File: src/rtl/axi_rr_arbiter_if.sv
// ---------------------------------------------------------------------------
// axi_rr_arbiter_if
// Bundles the request/grant signals of one AXI address-channel arbiter.
//   req          per-master request (master VALID)
//   handshake    VALID & READY on the granted master's channel this cycle
//   grant        one-hot grant, all-zero when nothing is granted
//   grant_idx    index of the granted master (0 when grant_valid = 0)
//   grant_valid  OR of grant
// Modports:
//   master : the requesting side (drives req/handshake, observes grant)
//   slave  : the arbiter itself (observes req/handshake, drives grant)
// ---------------------------------------------------------------------------
interface axi_rr_arbiter_if #(
    parameter int NUM_M = 4
);
    localparam int IDX_W = (NUM_M > 1) ? $clog2(NUM_M) : 1;

    logic [NUM_M-1:0] req;
    logic             handshake;
    logic [NUM_M-1:0] grant;
    logic [IDX_W-1:0] grant_idx;
    logic             grant_valid;

    modport master (
        output req,
        output handshake,
        input  grant,
        input  grant_idx,
        input  grant_valid
    );

    modport slave (
        input  req,
        input  handshake,
        output grant,
        output grant_idx,
        output grant_valid
    );
endinterface

File: src/rtl/axi_rr_arbiter.sv
// ---------------------------------------------------------------------------
// axi_rr_arbiter
// N-master round-robin arbiter for one AXI address channel (AR or AW).
// A rotating priority pointer picks the first requester at or after rr_ptr.
// With LOCK_EN=1 the winner is held from its first grant until its
// handshake, so a granted VALID is never withdrawn by re-arbitration.
// The grant is combinational from req; pointer and lock state are registered.
// Ports:
//   clk    in  clock, rising edge
//   rst_n  in  asynchronous reset, active-low (forces grant to zero)
//   arb    slave modport of axi_rr_arbiter_if (req, handshake in;
//          grant, grant_idx, grant_valid out)
// ---------------------------------------------------------------------------
module axi_rr_arbiter #(
    parameter int NUM_M   = 4,
    parameter bit LOCK_EN = 1'b1
) (
    input  logic                   clk,
    input  logic                   rst_n,
    axi_rr_arbiter_if.slave        arb
);
    localparam int IDX_W = (NUM_M > 1) ? $clog2(NUM_M) : 1;

    typedef enum logic [0:0] {
        ST_IDLE   = 1'b0,
        ST_LOCKED = 1'b1
    } state_t;

    state_t           state_r;
    state_t           state_nxt_s;
    logic [IDX_W-1:0] rr_ptr_r;
    logic [IDX_W-1:0] rr_ptr_nxt_s;
    logic [IDX_W-1:0] lock_idx_r;
    logic [IDX_W-1:0] lock_idx_nxt_s;

    logic             win_found_s;
    logic [IDX_W-1:0] win_idx_s;

    logic [NUM_M-1:0] grant_s;
    logic [IDX_W-1:0] grant_idx_s;
    logic             grant_valid_s;

    // Successor index modulo NUM_M; wraps explicitly so non-power-of-2 counts work.
    function automatic logic [IDX_W-1:0] ptr_after(input logic [IDX_W-1:0] idx);
        logic [IDX_W-1:0] nxt_v;
        if (int'(idx) >= NUM_M - 1) begin
            nxt_v = '0;
        end else begin
            nxt_v = idx + IDX_W'(1'b1);
        end
        return nxt_v;
    endfunction

    // Decode an index into a one-hot request-width vector.
    function automatic logic [NUM_M-1:0] onehot(input logic [IDX_W-1:0] idx);
        logic [NUM_M-1:0] vec_v;
        vec_v      = '0;
        vec_v[idx] = 1'b1;
        return vec_v;
    endfunction

    // Round-robin scan: first requester at rr_ptr, rr_ptr+1, ... (mod NUM_M).
    always_comb begin
        int               cand_v;
        logic [IDX_W-1:0] cand_idx_v;
        logic             hit_v;
        win_found_s = 1'b0;
        win_idx_s   = '0;
        cand_v      = 0;
        cand_idx_v  = '0;
        hit_v       = 1'b0;
        for (int k = 0; k < NUM_M; k++) begin
            cand_v      = (int'(rr_ptr_r) + k) % NUM_M;
            cand_idx_v  = IDX_W'(cand_v);
            hit_v       = arb.req[cand_idx_v] & ~win_found_s;
            win_idx_s   = hit_v ? cand_idx_v : win_idx_s;
            win_found_s = win_found_s | arb.req[cand_idx_v];
        end
    end

    // Next-state and grant decode for the IDLE/LOCKED controller.
    always_comb begin
        state_nxt_s    = state_r;
        rr_ptr_nxt_s   = rr_ptr_r;
        lock_idx_nxt_s = lock_idx_r;
        grant_s        = '0;
        grant_idx_s    = '0;
        grant_valid_s  = 1'b0;
        case (state_r)
            ST_IDLE: begin
                if (win_found_s) begin
                    grant_s       = onehot(win_idx_s);
                    grant_idx_s   = win_idx_s;
                    grant_valid_s = 1'b1;
                    if (arb.handshake) begin
                        rr_ptr_nxt_s = ptr_after(win_idx_s);
                    end else if (LOCK_EN) begin
                        state_nxt_s    = ST_LOCKED;
                        lock_idx_nxt_s = win_idx_s;
                    end else begin
                        state_nxt_s = ST_IDLE;
                    end
                end else begin
                    // Nothing requested: a stray handshake changes nothing.
                    state_nxt_s = ST_IDLE;
                end
            end
            ST_LOCKED: begin
                // Held irrespective of req; a dropped req is a master protocol error.
                grant_s       = onehot(lock_idx_r);
                grant_idx_s   = lock_idx_r;
                grant_valid_s = 1'b1;
                if (arb.handshake) begin
                    state_nxt_s  = ST_IDLE;
                    rr_ptr_nxt_s = ptr_after(lock_idx_r);
                end else begin
                    state_nxt_s = ST_LOCKED;
                end
            end
            default: begin
                state_nxt_s    = ST_IDLE;
                rr_ptr_nxt_s   = '0;
                lock_idx_nxt_s = '0;
            end
        endcase
    end

    // Pointer, lock index and controller state registers.
    always_ff @(posedge clk or negedge rst_n) begin
        if (!rst_n) begin
            state_r    <= ST_IDLE;
            rr_ptr_r   <= '0;
            lock_idx_r <= '0;
        end else begin
            state_r    <= state_nxt_s;
            rr_ptr_r   <= rr_ptr_nxt_s;
            lock_idx_r <= lock_idx_nxt_s;
        end
    end

    // Grant is zero-latency; reset masks it at once even mid-cycle.
    assign arb.grant       = rst_n ? grant_s       : '0;
    assign arb.grant_idx   = rst_n ? grant_idx_s   : '0;
    assign arb.grant_valid = rst_n ? grant_valid_s : 1'b0;

endmodule

File: src/flat_wrapper.sv
// flat-port wrapper written by rule: the top's interface ports become plain ports
module axi_rr_arbiter_flat 
#(
    parameter int NUM_M   = 4,
    parameter bit LOCK_EN = 1'b1
)
  (clk, rst_n, arb_req, arb_handshake, arb_grant, arb_grant_idx, arb_grant_valid);
  axi_rr_arbiter_if #(.NUM_M(NUM_M)) arb_i ();
  input  logic clk;
  input  logic rst_n;
  input wire logic [$bits(arb_i.req)-1:0] arb_req;
  input wire logic [$bits(arb_i.handshake)-1:0] arb_handshake;
  output wire logic [$bits(arb_i.grant)-1:0] arb_grant;
  output wire logic [$bits(arb_i.grant_idx)-1:0] arb_grant_idx;
  output wire logic [$bits(arb_i.grant_valid)-1:0] arb_grant_valid;
  assign arb_i.req = arb_req;
  assign arb_i.handshake = arb_handshake;
  assign arb_grant = arb_i.grant;
  assign arb_grant_idx = arb_i.grant_idx;
  assign arb_grant_valid = arb_i.grant_valid;
  axi_rr_arbiter #(.NUM_M(NUM_M), .LOCK_EN(LOCK_EN)) u_core (.clk(clk), .rst_n(rst_n), .arb(arb_i));
endmodule
File: config.mk
export PLATFORM = ihp-sg13g2
export DESIGN_NAME = axi_rr_arbiter_flat
export DESIGN_NICKNAME = d
export VERILOG_FILES = /design/src/rtl/axi_rr_arbiter_if.sv /design/src/rtl/axi_rr_arbiter.sv /design/src/flat_wrapper.sv
export SDC_FILE = /design/constraint.sdc
export NUM_CORES = 1
export LEC_CHECK = 0
export ABC_AREA = 0
export BUFFER_PORTS_ARGS = -buffer_cell sg13g2_buf_4
export CAP_MARGIN = 20
export CORE_AREA = 24 24 87 90
export DETAILED_ROUTE_END_ITERATION = 10
export DIE_AREA = 0 0 111 114
export PLACE_DENSITY = 0.47
export REMOVE_ABC_BUFFERS = 1
export SYNTH_ARGS = -nofsm -noshare
export SYNTH_HDL_FRONTEND = slang
export SYNTH_SLANG_ARGS = --single-unit
File: constraint.sdc
create_clock -name clk -period 2.1 [get_ports clk]
set_input_delay 0.42 -clock clk [delete_from_list [all_inputs] [get_ports clk]]
set_output_delay 0.42 -clock clk [all_outputs]
set_load 0.01 [all_outputs]
Word level (Yosys, flattened, before mapping)
Cells that the tools add are included.
Operators by class
  add/sub/neg operators: 5
  order comparisons: 10
  eq/ne operators: 3
  muxes and demuxes: 34
  bitwise operators: 11
  reductions and logical operators: 4
Operator list (number)
  2-bit 2-to-1 mux: 11
  2-bit by 3-bit < comparator with 1-bit output (second input constant): 6
  1-bit 2-to-1 mux: 10
  1-bit binary-select mux with 2-bit select: 4
  4-bit 2-to-1 mux: 2
  2-bit one-hot mux with 2 select lines: 2
  4-bit one-hot mux with 2 select lines: 1
  2-bit by 1-bit adder with 2-bit output (second input constant): 3
  3-bit AND reduction: 2
  1-bit inverter: 5
  2-bit adder (second input constant): 2
  1-bit demux with 2-bit select: 2
  2-bit by 1-bit >= comparator with 1-bit output (second input constant): 2
  2-bit >= comparator (second input constant): 2
  2-bit != test (second input constant): 2
  1-bit one-hot mux with 2 select lines: 2
  1-bit bitwise AND: 3
  1-bit bitwise OR: 3
  1-bit logical AND: 2
  2-bit by 1-bit != test with 1-bit output (second input constant): 1
Word-level totals
  register bits after elaboration: 5
  bits of input ports: 7
  output and inout bits: 7
  word-level logic and storage cells: 70

Depth between registers and ports, before layout
  depth in word-level cells: 15
  depth in mapped cells: 6
  gate-level depth less buffers: 5

Least setup slack after synthesis
No wires, ideal clock.
  path kind: in2out
  start: in arb_req[3]
  end: out arb_grant[1]
  data arrival time: 1.022 ns
  required time: 1.680 ns
  setup slack: 0.658 ns
  stages: 5
  cell sequence: nand2b_1 a221oi_1 or2_2 nand3_1 a21oi_1
Between the ends
  word-level cells in the longest chain between the ends: 14
Ends and longest elaborated chain
  start: declaration: RTL line flat_wrapper.sv:11  | input wire logic [$bits(arb_i.req)-1:0] arb_req;
  1-bit binary-select mux with 2-bit select: RTL line axi_rr_arbiter.sv:75, axi_rr_arbiter.sv:77
  1-bit 2-to-1 mux (not written as such): RTL line axi_rr_arbiter.sv:75, axi_rr_arbiter.sv:77
  1-bit inverter or 1-bit bitwise OR (tied branches): RTL line axi_rr_arbiter.sv:75, axi_rr_arbiter.sv:77
  1-bit bitwise AND (tied with other cells): RTL line axi_rr_arbiter.sv:75  | hit_v = arb.req[cand_idx_v] & ~win_found_s;
  2-bit 2-to-1 mux (tied with other cells): RTL line axi_rr_arbiter.sv:76  | win_idx_s = hit_v ? cand_idx_v : win_idx_s;
  2-bit 2-to-1 mux or 1-bit bitwise AND (tied branches): RTL line axi_rr_arbiter.sv:76, axi_rr_arbiter.sv:75
  2-bit 2-to-1 mux: RTL line axi_rr_arbiter.sv:76
  2-bit by 3-bit < comparator with 1-bit output (not written as such) or 2-bit by 1-bit >= comparator with 1-bit output (tied branches): RTL line axi_rr_arbiter.sv:58  | vec_v[idx] = 1'b1;
  1-bit logical AND (not written as such): RTL line axi_rr_arbiter.sv:58
  1-bit 2-to-1 mux (not written as such): RTL line axi_rr_arbiter.sv:58
  1-bit demux with 2-bit select: RTL line axi_rr_arbiter.sv:58
  4-bit 2-to-1 mux (*): RTL line axi_rr_arbiter.sv:91  | if (win_found_s) begin
  4-bit one-hot mux with 2 select lines (*): RTL line axi_rr_arbiter.sv:89  | case (state_r)
  4-bit 2-to-1 mux (*): RTL line axi_rr_arbiter.sv:142  | assign arb.grant = rst_n ? grant_s : '0;
  end: declaration: RTL line flat_wrapper.sv:13  | output wire logic [$bits(arb_i.grant)-1:0] arb_grant;
Every way passes the cells marked *; elsewhere a longest branch is shown, timed or not. The select of a mux whose other input is x is not followed.

Worst setup path in the final report
  start: in arb_req[3]
  end: out arb_grant_idx[0]
Between the ends
  word-level cells in the longest chain between the ends: 10
Ends and longest elaborated chain
  1-bit binary-select mux with 2-bit select: RTL line axi_rr_arbiter.sv:75, axi_rr_arbiter.sv:77
  1-bit 2-to-1 mux (not written as such): RTL line axi_rr_arbiter.sv:75, axi_rr_arbiter.sv:77
  1-bit inverter or 1-bit bitwise OR (tied branches): RTL line axi_rr_arbiter.sv:75, axi_rr_arbiter.sv:77
  1-bit bitwise AND (tied with other cells): RTL line axi_rr_arbiter.sv:75
  2-bit 2-to-1 mux (tied with other cells): RTL line axi_rr_arbiter.sv:76
  2-bit 2-to-1 mux or 1-bit bitwise AND (tied branches): RTL line axi_rr_arbiter.sv:76, axi_rr_arbiter.sv:75
  2-bit 2-to-1 mux: RTL line axi_rr_arbiter.sv:76
  2-bit 2-to-1 mux (*): RTL line axi_rr_arbiter.sv:91
  2-bit one-hot mux with 2 select lines (*): RTL line axi_rr_arbiter.sv:89
  2-bit 2-to-1 mux (*): RTL line axi_rr_arbiter.sv:143  | assign arb.grant_idx = rst_n ? grant_idx_s : '0;
  end: declaration: RTL line flat_wrapper.sv:14  | output wire logic [$bits(arb_i.grant_idx)-1:0] arb_grant_idx;
Marked as above.

==> reports/results.ini <==
[power]
p_leak_nw=177
power.density_mw_per_mm2=405
swShare_pct=28.2
internal_power_uw=291
p_clk_share_pct=12.6
pwr-share-comb_pct=38.3
switching_power_uw=115
ir_worst_vdd_uv=2140
total_power_uw=406
p_seq_share_pct=49.1

[routing]
final_antenna_net_count=0
via_count=421
drt-wirelength-per-cell_um=23.9
dr.pass1.iters=4
totalWireLength_um=1770
drc=0
drt_iter0_drc=9
routed_via_density=5.69

[finish]
syn_to_final_growth_pct=29.3
stdcell_area_mm2=0.00100
diodes=0
layout.nets=82
drive_gt1_share_pct=25.7

[cts]
clockBufferDepth=2
htree_levels=1
clkTransAtPathRegs_ns=0.03
cts-root-buf=buf_2
cts_resized=0
tritoncts=built
cts_setup_buffers=0
cts_buffers=3
clk_latency_ns=0.14
cts_hold_buf=0
cts_sinks=5

[worst_setup_path]
critPathMaxStageDelay_ns=0.18
critPathArrivalTime_ns=1.26
cp-start-kind=input port
path_cells=buf_4, nand2b_1, o21ai_1, a221oi_1, buf_1, mux2_1, and2_1, buf_4
cp_slowest_cell=buf_1
end_kind=output port
crit_fanout=7
crit_top_cell=buf_4
required_ns=1.68
criticalPathCategory=input port to output port

[yosys]
synthCells=56
synth_warnings=1
syn_avg_cell_area_um2=13.8
post_synth_num_cell_types=21
synth_area_um2=775
yosysSeqAreaShare_pct=31.6
synth_seq_cells=5

[sta]
finalSetupTns_ns=0
finalSetupViolCount=0
clock_skew_ns=0.00258
fmax_mhz=596
drv_fanout=0
min_period_ns=1.68
max_slew_margin_pct=91.4
drv_slew=0
rsz0062_at_grt=no
fin_crit_sh_pct=79.9
hold_violations=0
worst_pin_slew_ns=0.215

[die]
die_y_um=114
ioPinCount=14
tap_cells=0
coreArea_mm2=0.00380
chipWidth_um=111
initial_utilization_pct=20.4
dieArea_mm2=0.0127
fp-row-count=16

[global_routing]
metal2_usage_pct=4.70
grtUsagemetal3_pct=3.89
first_global_vias=458
busiest_layer=Metal2
grt_pass1_wl_um=2840
grt-ovfl-total=0
grt_max_degree=9
grt_use_total_pct=2.13
antenna_found_initial=0
grtUsagemetal4_pct=0

[placed_design]
place_hpwl_um=1460
port_buffers=13
placed_area_um2=969
gp_congestion=0.503

[job]
drv_cap=0

[worst_hold_path]
hp-class=register to register

[outcome]
status=complete, no violations

==> cell families after synthesis <==
kind of cell / after synthesis / share of synthesized area, %
and+or+nand+nor: 28 / 36.1
DFF: 5 / 31.6
AOI/OAI and AO/OA: 13 / 17.1
xor gates and xnor gates: 1 / 1.87
muxes: 4 / 9.37
buffers and inverters: 5 / 3.98
==> path summary, 6_finish.rpt <==
check / from / endpoint / slack, ns / cells after the start
hold / removal: u_core.rr_ptr_r[0]$_DFFE_PN0P_ / u_core.rr_ptr_r[0]$_DFFE_PN0P_ / 0.35 / 2
setup / recovery: arb_req[3] / arb_grant_idx[0] / 0.42 / 8
max in group asynchronous: rst_n / u_core.rr_ptr_r[0]$_DFFE_PN0P_ / 1.59 / 1
hold reg to reg: u_core.rr_ptr_r[0]$_DFFE_PN0P_ / u_core.rr_ptr_r[0]$_DFFE_PN0P_ / 0.35 / 2
setup reg to reg: u_core.rr_ptr_r[1]$_DFFE_PN0P_ / u_core.rr_ptr_r[1]$_DFFE_PN0P_ / 1.02 / 6
min in group asynchronous: rst_n / u_core.state_r$_DFF_PN0_ / 0.49 / 1
==> through the flow <==
stage	util (%)	hold slack, ns	std cells	worst slack (ns)
3_5_place_dp	25.5	0.327	70	0.407
3_3_place_gp	25.5	0.328	70	0.408
5_1_grt	26.3	0.362	74	0.321
4_1_cts	26.3	0.342	74	0.402
2_1_floorplan	-	0.292	55	0.568
6_report	26.3	0.345	74	0.423
==> cell usage in the layout, fill, tap and decap left out, drive strengths merged <==
master and instances:
nand3 2, or2 1, buf 18, a21oi 6, nor2 5, dfrbpq 5, nor3 1, a221oi 2
nor2b 2, and2 4, nand2 2, inv 5, or3 2, nor4 1, a21o 1, nand3b 4
nand2b 4, xnor2 1, o21ai 4, mux2 4
==> registers in the layout, indices dropped and copies added (netlist names) <==
signal / flops
u_core.lock_idx_r: 2
u_core.state_r: 1
u_core.rr_ptr_r: 2
==> synth_stat cells <==
cell,n,area [um2]
a21o_1,1,12.7
buf_2,1,9.07
or2_2,1,10.9
nor2_1,5,36.3
and2_1,4,36.3
nand2_1,2,14.5
o21ai_1,4,36.3
nand3b_1,4,50.8
or3_1,1,12.7
a221oi_1,2,29.0
nand2b_1,4,36.3
or3_2,1,14.5
nand3_1,2,18.1
mux2_1,4,72.6
xnor2_1,1,14.5
nor3_1,1,9.07
dfrbpq_1,5,245
nor2b_1,2,18.1
inv_1,4,21.8
nor4_2,1,21.8
a21oi_1,6,54.4
==> routing by layer <==
layer | vias to the layer above | wire, um
Metal4 | 0 | 0
Metal2 | 185 | 895
Metal5 | - | 0
Metal3 | 0 | 875
Metal1 | 236 | -
==> critical path: cells and delay by family <==
kind | cells | cell delay, ns
multiplexers | 1 | 0.15
buffers and inverters | 3 | 0.35
AND/OR/NAND/NOR | 2 | 0.17
AO/OA/AOI/OAI | 2 | 0.17
==> cell type report <==
class / count / area [um2]
fillers: 279 / 2800
clock inverters: 1 / 5.44
clock buffers: 3 / 27.2
flip-flops and latches: 5 / 245
multi-input cells: 46 / 499
repair buffers: 15 / 203
inverters: 4 / 21.8
==> power groups by stage <==
stage / registers (mW) / clock network [mW] / logic [mW]
floorplan: 0.190 / 0 / 0.104
global placement: 0.200 / 0 / 0.157
detailed placement: 0.200 / 0 / 0.158
CTS: 0.199 / 0.0531 / 0.159
global route: 0.204 / 0.0622 / 0.175
finish: 0.199 / 0.0511 / 0.156
No activity file was read; power rests on OpenSTA's default activity.
